--- src/rtl/morse_key_encoder.sv ---
// ============================================================================
// morse_key_encoder: turns P1 key presses into 2-bit Morse symbols, packs them
// into letter words and strobes each finished word into the game RAM.
// Revision: 1.0
// ============================================================================
`default_nettype none

module morse_key_encoder #(
  parameter int DASH_TICKS = 3,
  parameter int MAX_TICKS  = 7,
  parameter int SLOTS      = 5,
  parameter int DEPTH      = 16
) (
  input  logic                         clock_i,
  input  logic                         reset_i,
  input  logic                         enable_i,
  input  logic                         tick_i,
  input  logic                         key_n_i,
  input  logic                         next_n_i,
  input  logic                         done_n_i,
  output logic [2*SLOTS-1:0]           q_o,
  output logic                         write_o,
  output logic [$clog2(DEPTH)-1:0]     addr_o,
  output logic [$clog2(SLOTS+1)-1:0]   count_o,
  output logic                         full_o,
  output logic                         finished_o
);

  localparam int QW = 2 * SLOTS;
  localparam int AW = $clog2(DEPTH);
  localparam int CW = $clog2(SLOTS + 1);
  localparam int DW = $clog2(MAX_TICKS + 1);

  typedef enum logic [2:0] {
    S_IDLE    = 3'd0,
    S_PRESS   = 3'd1,
    S_COMMIT  = 3'd2,
    S_HOLD    = 3'd3,
    S_ADVANCE = 3'd4,
    S_DONE    = 3'd5
  } state_t;

  state_t        state_q;
  logic [2:0]    meta_q, sync_q, prev_q;
  logic [2:0]    act, edg;
  logic [QW-1:0] q_q;
  logic [AW-1:0] addr_q;
  logic [CW-1:0] count_q;
  logic [DW-1:0] dur_q, dur_d;
  logic [1:0]    sym_d;
  logic          write_q, full_q, finished_q, commit_pend_q, done_pend_q;

  // Bit order in the synchroniser: {done, next, key}; inverted to active-high.
  assign act = ~sync_q;
  assign edg = act & ~prev_q;

  // A tick arriving with the release is counted before the symbol is chosen.
  always_comb begin
    dur_d = dur_q;
    if (tick_i && enable_i && (dur_q != DW'(MAX_TICKS))) begin
      dur_d = dur_q + DW'(1);
    end
    sym_d = (dur_d >= DW'(DASH_TICKS)) ? 2'b11 : 2'b01;
  end

  always_ff @(posedge clock_i) begin
    if (reset_i) begin
      meta_q        <= 3'b111;
      sync_q        <= 3'b111;
      prev_q        <= 3'b000;
      state_q       <= S_IDLE;
      q_q           <= '0;
      addr_q        <= '0;
      count_q       <= '0;
      dur_q         <= '0;
      write_q       <= 1'b0;
      full_q        <= 1'b0;
      finished_q    <= 1'b0;
      commit_pend_q <= 1'b0;
      done_pend_q   <= 1'b0;
    end else begin
      meta_q <= {done_n_i, next_n_i, key_n_i};
      sync_q <= meta_q;
      prev_q <= act;
      case (state_q)
        S_IDLE, S_PRESS: begin
          if (!enable_i) begin
            state_q <= S_IDLE;
          end else if (edg[2]) begin
            if (count_q != '0) begin
              state_q     <= S_COMMIT;
              write_q     <= 1'b1;
              done_pend_q <= 1'b1;
            end else begin
              state_q    <= S_DONE;
              finished_q <= 1'b1;
            end
          end else if (state_q == S_PRESS) begin
            if (!act[0]) begin
              q_q           <= {q_q[QW-3:0], sym_d};
              count_q       <= count_q + CW'(1);
              commit_pend_q <= edg[1];
              state_q       <= S_IDLE;
            end else begin
              dur_q <= dur_d;
            end
          end else if ((count_q == CW'(SLOTS)) || commit_pend_q ||
                       (edg[1] && (count_q != '0) && !full_q)) begin
            // q last changed at least one cycle ago, so write may rise now.
            state_q <= S_COMMIT;
            write_q <= 1'b1;
          end else if (edg[0] && !full_q) begin
            state_q <= S_PRESS;
            dur_q   <= '0;
          end
        end
        S_COMMIT: begin
          write_q <= 1'b0;
          state_q <= S_HOLD;
        end
        S_HOLD: begin
          state_q <= S_ADVANCE;
        end
        S_ADVANCE: begin
          q_q           <= '0;
          count_q       <= '0;
          commit_pend_q <= 1'b0;
          if (addr_q == AW'(DEPTH - 1)) begin
            full_q <= 1'b1;
          end else begin
            addr_q <= addr_q + AW'(1);
          end
          if (done_pend_q) begin
            state_q    <= S_DONE;
            finished_q <= 1'b1;
          end else begin
            state_q <= S_IDLE;
          end
        end
        default: begin
          state_q <= S_DONE;
        end
      endcase
    end
  end

  assign q_o        = q_q;
  assign write_o    = write_q;
  assign addr_o     = addr_q;
  assign count_o    = count_q;
  assign full_o     = full_q;
  assign finished_o = finished_q;

endmodule

`default_nettype wire

--- config.mk ---
export PLATFORM = ihp-sg13g2
export DESIGN_NAME = morse_key_encoder
export DESIGN_NICKNAME = d
export VERILOG_FILES = /design/src/rtl/morse_key_encoder.sv
export SDC_FILE = /design/constraint.sdc
export NUM_CORES = 1
export LEC_CHECK = 0
export BUFFER_PORTS_ARGS = -buffer_cell sg13g2_buf_2
export CAP_MARGIN = 25
export CORE_ASPECT_RATIO = 1.75
export CORE_MARGIN = 25
export CORE_UTILIZATION = 45
export CTS_CLUSTER_DIAMETER = 120
export DETAILED_ROUTE_END_ITERATION = 10
export PLACE_DENSITY_LB_ADDON = 0.08
export SETUP_SLACK_MARGIN = 0.5
export SLEW_MARGIN = 5
export SYNTH_ARGS = -nofsm -noshare
export SYNTH_HDL_FRONTEND = slang
export SYNTH_SLANG_ARGS = --single-unit
--- constraint.sdc ---
create_clock -name clock_i -period 1.3 [get_ports clock_i]
set_input_delay 0.26 -clock clock_i [delete_from_list [all_inputs] [get_ports clock_i]]
set_output_delay 0.26 -clock clock_i [all_outputs]
set_load 0.01 [all_outputs]
==> reports/qor.json, run 1 <==
{
  "place": {
    "placedInstanceArea_sq_mm": 0.00382,
    "gp_congestion": 0.510,
    "post-place-ws_ps": 106,
    "hpwl_microns": 4630,
    "placed_cells_incl_taps": 259,
    "io_buffers": 26
  },
  "final_layout": {
    "final_cell_count_no_fill": 326,
    "diodes": 0,
    "final_cell_area_sq_mm": 0.00478,
    "syn_to_final_growth_pct": 48.5,
    "final_net_count": 330,
    "layout-drive-gt1-share_pct": 32.8
  },
  "flow_run": {
    "drv_cap": 0
  },
  "min_path": {
    "min-delay-path-class": "in -> reg"
  },
  "die": {
    "floorplan.tapcells": 0,
    "num_io_pins": 27,
    "floorplan.die_area_sq_mm": 0.0185,
    "die_w_microns": 114,
    "initial_core_util_pct": 46.4,
    "die-height_microns": 162,
    "core.rowCount": 29,
    "core_area_sq_mm": 0.00695
  },
  "pwr": {
    "p_comb_share_pct": 7.0,
    "powerDensity_mw_per_mm2": 474,
    "p_leak_nw": 167,
    "ir_drop_mv": 5.21,
    "power.net_switching_mw": 0.364,
    "seq_power_share_pct": 69.0,
    "power.internal_mw": 1.90,
    "power_frac_clock_pct": 24.0,
    "power_switching_share_pct": 16.1
  },
  "sta": {
    "timing.fmax_mhz": 901,
    "setup-tns-final_ps": 0,
    "slew_headroom_pct": 92.6,
    "worst_slew_pin_slew_ps": 185,
    "period_needed_ps": 1110,
    "drv_fanout": 0,
    "final-max-slew-violation-count": 0,
    "worst_clock_skew_ps": 9.07,
    "period_share_pct": 85.4,
    "rsz0062_at_grt": "true",
    "timing.final.hold_violations": 0,
    "setup-violations-final": 0,
    "postLayoutSetupSlackWorst_ps": 190
  },
  "critical_path": {
    "cp_num_cells": 7,
    "worst_path_largest_cell_delay_ps": 190,
    "worst-endpoint-arrival_ps": 1190,
    "reg2reg_depth": 7,
    "critical_path_class": "reg -> reg",
    "r2r_setup_slack_ps": 190,
    "worst-endpoint-required_ps": 1380,
    "timing.critical_path.from": "count_o[0]",
    "cp-end-kind": "flop",
    "worstPathCellList": "buf_2, buf_8, a221oi_1, buf_2, or2_1, nand3b_1, a221oi_1",
    "endpoint_of_the_lowest_slack_register_to_register_path": "dur_q[1]",
    "timing.critical_path.slowest_stage_cell": "sg13g2_dfrbpq_2",
    "cp_top_family": "compound AO/OA/AOI/OAI gates",
    "critPathBufInv": 3,
    "critPathLaunchType": "flop",
    "crit-reg2reg-launch": "count_o[0]",
    "worst_setup_path_endpoint": "dur_q[1]",
    "critical_path_peak_fanout": 3
  },
  "synth": {
    "synth_cells": 189,
    "synth_comb_area_leader": "simple AND/OR/NAND/NOR gates",
    "synth_xor_xnor_area_share_pct": 0.901,
    "number_of_synthesized_register_bits": 37,
    "synthesis.yosys.warnings": 1,
    "postSynth.topFlopCell": "sg13g2_dfrbpq_1",
    "synth.yosys.seq_area_share_pct": 56.3,
    "post_synthesis_simple_gate_area_fraction_pct": 25.1,
    "yosys-mux-area-fraction_pct": 1.18,
    "synth.cell_area_sq_mm": 0.00322,
    "synth_area_per_cell_sq_um": 17.0,
    "post_synth_num_cell_types": 30,
    "synth-compound-area-share_pct": 11.8
  },
  "grt": {
    "grt_start_max_net_pins": 9,
    "grt_remaining_overflow": 0,
    "global_route_usage_sum_pct": 5.28,
    "global_route_wire_length_before_repair_microns": 10300,
    "number_of_antenna_violations_at_the_first_check_in_global_routing": 0,
    "first_global_vias": 1637
  },
  "clocking": {
    "hold_buffers": 0,
    "cts_sinks": 37,
    "clk-insertion-delay-late_ps": 230,
    "cts_tree": "done",
    "cts.reportedPaths.clkPinSlew_ps": 40,
    "clockRootBuffer": "sg13g2_buf_4",
    "number_of_cts_inserted_buffers": 9,
    "ctsLongestPathBuffers": 2,
    "ctsHtreeMaxLevel": 3
  },
  "detailed_routing": {
    "first_iter_violations": 74,
    "viasPerCell": 5.32,
    "routed-wl-metal4_microns": 289,
    "route.final.wire_length_microns": 6860,
    "metal3_length_microns": 2530,
    "detailroute.via_count": 1735,
    "ant_nets": 0,
    "wire_length_on_metal2_microns": 4040,
    "detail_route.drc_violations": 0,
    "detail_route.wl_per_cell_microns": 21.0,
    "drt_pass1_iterations": 4
  },
  "run_status": {
    "run_status": "finished clean"
  }
}
[power by group through the flow]
stage	clock network (mW)	logic [mW]	registers, mW
finish	0.544	0.159	1.56
global route	0.609	0.175	1.56
global placement	0	0.110	1.58
CTS	0.557	0.134	1.56
detailed placement	0	0.109	1.58
floorplan	0	0.0799	1.58
[logic make-up (layout without fill, tap and decap cells)]
family | count (synthesis) | count (layout)
XOR/XNOR | 2 | 2
buffers and inverters | 21 | 122
multiplexers | 2 | 2
flip-flops | 37 | 37
other | 1 | 37
AO/OA/AOI/OAI | 38 | 38
AND/OR/NAND/NOR | 88 | 88
[layout by cell type (no fill, tap or decap), types with 11 or more instances in the layout]
cell	netlist	layout
sg13g2_dfrbpq_1	37	15
sg13g2_dfrbpq_2	0	22
sg13g2_nand3_1	14	14
sg13g2_buf_8	0	14
sg13g2_or2_1	11	11
sg13g2_buf_4	1	11
sg13g2_tiehi	1	37
sg13g2_a21oi_1	24	17
sg13g2_buf_1	4	48
sg13g2_buf_2	4	32
sg13g2_inv_1	12	14
sg13g2_nor2_1	13	12
[routing by layer]
metal	global-route usage, %	share of wire (%)	up-vias
Metal5	0	0	-
Metal4	0.410	4.2	0
Metal3	6.67	37	45
Metal2	15.0	59	767
Metal1	-	-	923
[final cells by class]
type,count,area (sq um)
timing repair buffer,96,1070
sequential,37,1850
multi-input combinational,130,1360
inverter,12,67.1
fill,346,2160
tie,37,269
clock inverter,3,16.3
clock buffer,11,145
[sequential cells by signal, summed over array words and instances (netlist names), 3 cells and up]
| register | cells |
|---|---|
| q_o | 10 |
| dur_q | 3 |
| sync_q | 3 |
| state_q | 3 |
| count_o | 3 |
| addr_o | 4 |
| meta_q | 3 |
| prev_q | 3 |
[cells in the mapped netlist (all sizes together), types with 4 or more instances]
master | number | area, sq um
dfrbpq | 37 | 1810
a21oi | 24 | 218
nand3 | 14 | 127
nor2 | 14 | 105
nand2 | 13 | 94.3
nor3 | 13 | 132
inv | 12 | 65.3
or2 | 11 | 99.8
buf | 9 | 79.8
o21ai | 6 | 54.4
a221oi | 5 | 72.6
nand2b | 4 | 36.3
nand4 | 4 | 43.5
nor2b | 4 | 36.3
[stage by stage]
step | utilization (%) | hold slack, ps | power (mW)
after floorplan | - | 233 | 1.66
after global placement | 55.1 | 243 | 1.69
after detailed placement | 55.1 | 257 | 1.69
after CTS | 63.3 | 193 | 2.25
after global routing | 68.9 | 176 | 2.35
final | 68.9 | 200 | 2.27
[how the worst min path moves through the flow]
stage | startpoint | to | slack (ps) | depth (start not counted)
after global placement | sync_q[2] | prev_q[2] | 240 | 1
after global routing | next_n_i | meta_q[1] | 180 | 2
after detailed placement | sync_q[2] | prev_q[2] | 260 | 1
after CTS | next_n_i | meta_q[1] | 190 | 2
after floorplan | sync_q[2] | prev_q[2] | 230 | 1
final | next_n_i | meta_q[1] | 200 | 2
[timing repair]
action,in CTS,in global routing
pin swaps,25,16
endpoints found under the setup margin,44,45
gates resized for setup,39,25
setup buffers,30,23
cloned,0,0
Note: power is estimated with default switching activity, not from simulation.
==> run 2, diff against run 1 <==
--- a/config.mk
+++ b/config.mk
@@ -12,6 +12,7 @@
 export CORE_UTILIZATION = 45
 export CTS_CLUSTER_DIAMETER = 120
 export DETAILED_ROUTE_END_ITERATION = 10
+export MAX_ROUTING_LAYER = Metal4
 export PLACE_DENSITY_LB_ADDON = 0.08
 export SETUP_SLACK_MARGIN = 0.5
 export SLEW_MARGIN = 5
==> run 2 against run 1 <==
Compared with the run above:
- combinational power about the same
- critical path depth unchanged
- routed wire length up 0.34%
- clock power about the same
- utilization unchanged
- worst hold slack about the same
- non-clock buffer count unchanged
- sequential cell count unchanged
- via count up 0.75%
- final cell count unchanged
- critical path type unchanged
==> reports/qor.json, run 2 (synthesis gave the netlist of run 1 again) <==
{
  "run_status": {
    "run_status": "finished clean"
  },
  "clocking": {
    "ctsLongestPathBuffers": 2,
    "clk-insertion-delay-late_ps": 230,
    "number_of_cts_inserted_buffers": 9,
    "cts.reportedPaths.clkPinSlew_ps": 40,
    "ctsHtreeMaxLevel": 3,
    "cts_sinks": 37,
    "cts_tree": "done",
    "clockRootBuffer": "sg13g2_buf_4"
  },
  "grt": {
    "grt_remaining_overflow": 0,
    "number_of_antenna_violations_at_the_first_check_in_global_routing": 0,
    "global_route_wire_length_before_repair_microns": 10400,
    "grt_start_max_net_pins": 9,
    "global_route_usage_sum_pct": 7.30,
    "first_global_vias": 1646
  },
  "critical_path": {
    "timing.critical_path.slowest_stage_cell": "sg13g2_dfrbpq_2",
    "worstPathCellList": "buf_2, buf_8, a221oi_1, buf_2, or2_1, nand3b_1, a221oi_1",
    "cp_top_family": "compound AO/OA/AOI/OAI gates",
    "worst-endpoint-required_ps": 1380,
    "worst_path_largest_cell_delay_ps": 190,
    "critPathBufInv": 3,
    "critical_path_peak_fanout": 3,
    "critical_path_class": "reg -> reg",
    "cp-end-kind": "flop",
    "worst-endpoint-arrival_ps": 1190,
    "r2r_setup_slack_ps": 180,
    "critPathLaunchType": "flop"
  },
  "die": {
    "num_io_pins": 27,
    "floorplan.die_area_sq_mm": 0.0185,
    "initial_core_util_pct": 46.4,
    "core.rowCount": 29,
    "die_w_microns": 114,
    "die-height_microns": 162,
    "floorplan.tapcells": 0,
    "core_area_sq_mm": 0.00695
  },
  "sta": {
    "postLayoutSetupSlackWorst_ps": 184,
    "period_needed_ps": 1120,
    "timing.fmax_mhz": 896,
    "period_share_pct": 85.9,
    "setup-tns-final_ps": 0,
    "setup-violations-final": 0,
    "timing.final.hold_violations": 0,
    "worst_slew_pin_slew_ps": 184,
    "drv_fanout": 0,
    "rsz0062_at_grt": "true",
    "holdWs_ps": 200,
    "slew_headroom_pct": 92.6,
    "final-max-slew-violation-count": 0,
    "worst_clock_skew_ps": 8.10
  },
  "min_path": {
    "min-delay-path-class": "in -> reg"
  },
  "place": {
    "hpwl_microns": 4630,
    "placedInstanceArea_sq_mm": 0.00382,
    "placed_cells_incl_taps": 259,
    "gp_congestion": 0.621,
    "io_buffers": 26,
    "post-place-ws_ps": 106
  },
  "flow_run": {
    "drv_cap": 0
  },
  "final_layout": {
    "final_cell_count_no_fill": 326,
    "final_net_count": 330,
    "final_cell_area_sq_mm": 0.00478,
    "diodes": 0,
    "fillCellCount": 346,
    "layout-drive-gt1-share_pct": 32.8,
    "postLayoutCoreUtil_pct": 68.9,
    "layout_commonest_cell": "sg13g2_buf_1",
    "largest_reg_flops": 10,
    "layout.cells.most_common_list": "48 x sg13g2_buf_1, 37 x sg13g2_tiehi, 32 x sg13g2_buf_2",
    "syn_to_final_growth_pct": 48.5
  },
  "pwr": {
    "power_switching_share_pct": 16.0,
    "seq_power_share_pct": 69.0,
    "p_leak_nw": 167,
    "p_comb_share_pct": 7.0,
    "power_frac_clock_pct": 23.9,
    "design_power_total_mw": 2.27,
    "ir_drop_mv": 5.19,
    "power.net_switching_mw": 0.362,
    "power.internal_mw": 1.90,
    "powerDensity_mw_per_mm2": 474
  },
  "detailed_routing": {
    "first_iter_violations": 95,
    "viasPerCell": 5.36,
    "detail_route.drc_violations": 0,
    "wire_length_on_metal2_microns": 4130,
    "routed-wl-metal4_microns": 229,
    "ant_nets": 0,
    "route.final.wire_length_microns": 6880,
    "dr.max_layer_used": "Metal4",
    "detailroute.via_count": 1748,
    "metal3_length_microns": 2530,
    "detail_route.wl_per_cell_microns": 21.1,
    "drt_pass1_iterations": 4
  }
}
[run 2: power groups by stage]
stage / combinational (mW) / clock (mW) / sequential [mW]
2_1_floorplan: 0.0799 / 0 / 1.58
6_report: 0.159 / 0.542 / 1.56
3_3_place_gp: 0.110 / 0 / 1.58
5_1_grt: 0.175 / 0.609 / 1.56
3_5_place_dp: 0.109 / 0 / 1.58
4_1_cts: 0.134 / 0.557 / 1.56
[run 2: metal layers]
layer   GRT usage (%)  up-vias
Metal1              -      923
Metal2           15.1      786
Metal3           6.59       39
Metal4          0.435        0
Metal5              -        -
[run 2: area by class of cell]
| cell class | instances | area [sq um] | share of cell area (%) |
|---|---|---|---|
| Sequential cell | 37 | 1850 | 38.7 |
| Multi-Input combinational cell | 130 | 1360 | 28.4 |
| Timing Repair Buffer | 96 | 1070 | 22.4 |
| Tie cell | 37 | 269 | 5.61 |
| Clock buffer | 11 | 145 | 3.03 |
| Inverter | 12 | 67.1 | 1.40 |
| Clock inverter | 3 | 16.3 | 0.341 |
[run 2: timing repair]
item,CTS,global route
endpoints found under the setup margin,44,45
setup buffers,30,23
resized for setup,39,25
hold buffers,0,0
pin swaps,25,16
[run 2: worst paths after layout]
path | start | to | cells after the start
max | count_o[0] | dur_q[1] | 7
min | next_n_i | meta_q[1] | 2
max reg2reg | count_o[0] | dur_q[1] | 7
min reg2reg | sync_q[2] | prev_q[2] | 1
[run 2: worst reg2reg max path, stage by stage, from the launching register on]
cell             delay, ps
sg13g2_dfrbpq_2        190
sg13g2_buf_2            80
sg13g2_buf_8            80
sg13g2_a221oi_1        160
sg13g2_buf_2           130
sg13g2_or2_1           100
sg13g2_nand3b_1         90
sg13g2_a221oi_1        140
==> run 3, diff against run 2 <==
==> constraint.sdc (replaced) <==
create_clock -name clock_i -period 1.4 [get_ports clock_i]
set_input_delay 0.28 -clock clock_i [delete_from_list [all_inputs] [get_ports clock_i]]
set_output_delay 0.28 -clock clock_i [all_outputs]
set_load 0.01 [all_outputs]
==> run 3 against run 2 <==
Compared with the run above:
- utilization decreased by 4.3 points
- via count decreased by 8.4%
- worst hold slack improved by 18 ps
- sequential cell count unchanged
- die area unchanged
- clock-buffer cell count increased by 1
- combinational power decreased by 11%
- register-to-register slack improved by 100 ps
- clock power decreased by 4.1%
- routed wire length decreased by 5.9%
- largest power group unchanged
- highest routed layer unchanged
==> reports/qor.json, run 3 (synthesis gave the netlist of run 1 again) <==
{
  "sta": {
    "drv_fanout": 0,
    "rsz0062_at_grt": "true",
    "postLayoutSetupSlackWorst_ps": 284,
    "worst_clock_skew_ps": 8.54,
    "timing.fmax_mhz": 896,
    "slew_headroom_pct": 92.5,
    "timing.final.hold_violations": 0,
    "period_share_pct": 79.7,
    "worst_slew_pin_slew_ps": 188,
    "holdWs_ps": 218,
    "final-max-slew-violation-count": 0,
    "setup-violations-final": 0,
    "period_needed_ps": 1120,
    "setup-tns-final_ps": 0
  },
  "critical_path": {
    "r2r_setup_slack_ps": 280,
    "critical_path_peak_fanout": 3,
    "cp-end-kind": "flop",
    "critical_path_class": "reg -> reg",
    "critPathLaunchType": "flop",
    "worst-endpoint-arrival_ps": 1210,
    "worst-endpoint-required_ps": 1490,
    "timing.critical_path.slowest_stage_cell": "sg13g2_dfrbpq_2",
    "critical-path-top-cell-by-count": "sg13g2_a221oi_1",
    "worst_path_largest_cell_delay_ps": 190,
    "worstPathCellList": "or3_1, a221oi_1, buf_2, or2_1, nand4_1, a221oi_1"
  },
  "detailed_routing": {
    "routed-wl-metal4_microns": 109,
    "detailroute.via_count": 1601,
    "ant_nets": 0,
    "metal3_length_microns": 2410,
    "route.final.wire_length_microns": 6480,
    "wire_length_on_metal2_microns": 3960,
    "drt_pass1_iterations": 4,
    "viasPerCell": 5.30,
    "detail_route.wl_per_cell_microns": 21.4,
    "detail_route.drc_violations": 0,
    "first_iter_violations": 95
  },
  "die": {
    "core.rowCount": 29,
    "die_w_microns": 114,
    "initial_core_util_pct": 46.4,
    "floorplan.die_area_sq_mm": 0.0185,
    "die-height_microns": 162,
    "num_io_pins": 27,
    "floorplan.tapcells": 0,
    "core_area_sq_mm": 0.00695
  },
  "final_layout": {
    "fillCellCount": 353,
    "largest_reg_flops": 10,
    "postLayoutCoreUtil_pct": 64.6,
    "layout-drive-gt1-share_pct": 33.4,
    "final_net_count": 305,
    "final_cell_area_sq_mm": 0.00449,
    "diodes": 0,
    "final-seq-area_sq_mm": 0.00183,
    "layout_commonest_cell": "sg13g2_buf_2",
    "syn_to_final_growth_pct": 39.2,
    "multi_input_comb_area_sq_mm": 0.00141,
    "layout.cells.most_common_list": "39 x sg13g2_buf_2, 37 x sg13g2_tiehi, 27 x sg13g2_dfrbpq_1"
  },
  "grt": {
    "global_route_usage_sum_pct": 7.22,
    "global_route_wire_length_before_repair_microns": 10300,
    "number_of_antenna_violations_at_the_first_check_in_global_routing": 0,
    "grt_remaining_overflow": 0,
    "grt_start_max_net_pins": 9,
    "first_global_vias": 1604
  },
  "clocking": {
    "ctsHtreeMaxLevel": 3,
    "number_of_cts_inserted_buffers": 9,
    "clockRootBuffer": "sg13g2_buf_4",
    "cts_sinks": 37,
    "cts.reportedPaths.clkPinSlew_ps": 50,
    "clk-insertion-delay-late_ps": 230,
    "ctsLongestPathBuffers": 2,
    "hold_buffers": 0,
    "cts_tree": "done"
  },
  "min_path": {
    "min-delay-path-class": "in -> reg"
  },
  "place": {
    "placedInstanceArea_sq_mm": 0.00379,
    "io_buffers": 26,
    "hpwl_microns": 4420,
    "post-place-ws_ps": 108,
    "gp_congestion": 0.601
  },
  "pwr": {
    "p_leak_nw": 178,
    "ir_drop_mv": 5.74,
    "powerDensity_mw_per_mm2": 471
  },
  "flow_run": {
    "drv_cap": 0
  },
  "run_status": {
    "run_status": "finished clean"
  }
}
==> run 3: timing repair <==
action / in CTS / in global routing
setup buffers: 22 / 9
pin swaps: 25 / 20
resized for setup: 32 / 19
endpoints found under the setup margin: 28 / 34
==> run 3: report_power, final <==
group | switching, mW | internal (mW) | total (mW)
clock | 0.254 | 0.266 | 0.520
combinational | 0.0794 | 0.0617 | 0.141
sequential | 0.0114 | 1.44 | 1.45
total | 0.345 | 1.77 | 2.11
==> run 3: layout make-up <==
cell class	count	area share (%)
sequential	37	40.8
multi-input combinational	130	31.5
timing repair buffer	71	16.2
tie	37	5.99
clock buffer	12	3.40
inverter	12	1.74
clock inverter	3	0.364
==> run 3: path summary, 6_finish.rpt <==
| kind | from | to | cells past startpoint |
|---|---|---|---|
| max | count_o[0] | dur_q[0] | 6 |
| max reg2reg | count_o[0] | dur_q[0] | 6 |
| min reg2reg | meta_q[1] | sync_q[1] | 1 |
| min | next_n_i | meta_q[1] | 2 |
==> run 3: worst max-delay path: cells and delay by family, from the launching register on <==
| kind | cells | cell delay, ps |
|---|---|---|
| compound gates | 2 | 300 |
| buf+inv | 1 | 130 |
| flops | 1 | 190 |
| simple gates | 3 | 350 |
==> run 3: routing by layer <==
| metal | vias to the layer above | part of all wire [%] | track usage, % |
|---|---|---|---|
| Metal5 | - | 0 | - |
| Metal4 | 0 | 1.7 | 0 |
| Metal3 | 26 | 37 | 6.93 |
| Metal2 | 703 | 61 | 14.8 |
| Metal1 | 872 | - | - |
==> run 3: per-stage QoR <==
stage                     instances  power, mW
final                           302       2.11
after CTS                       293       2.11
after global routing            302       2.19
after detailed placement        256       1.57
after global placement          256       1.57
after floorplan                 225       1.54
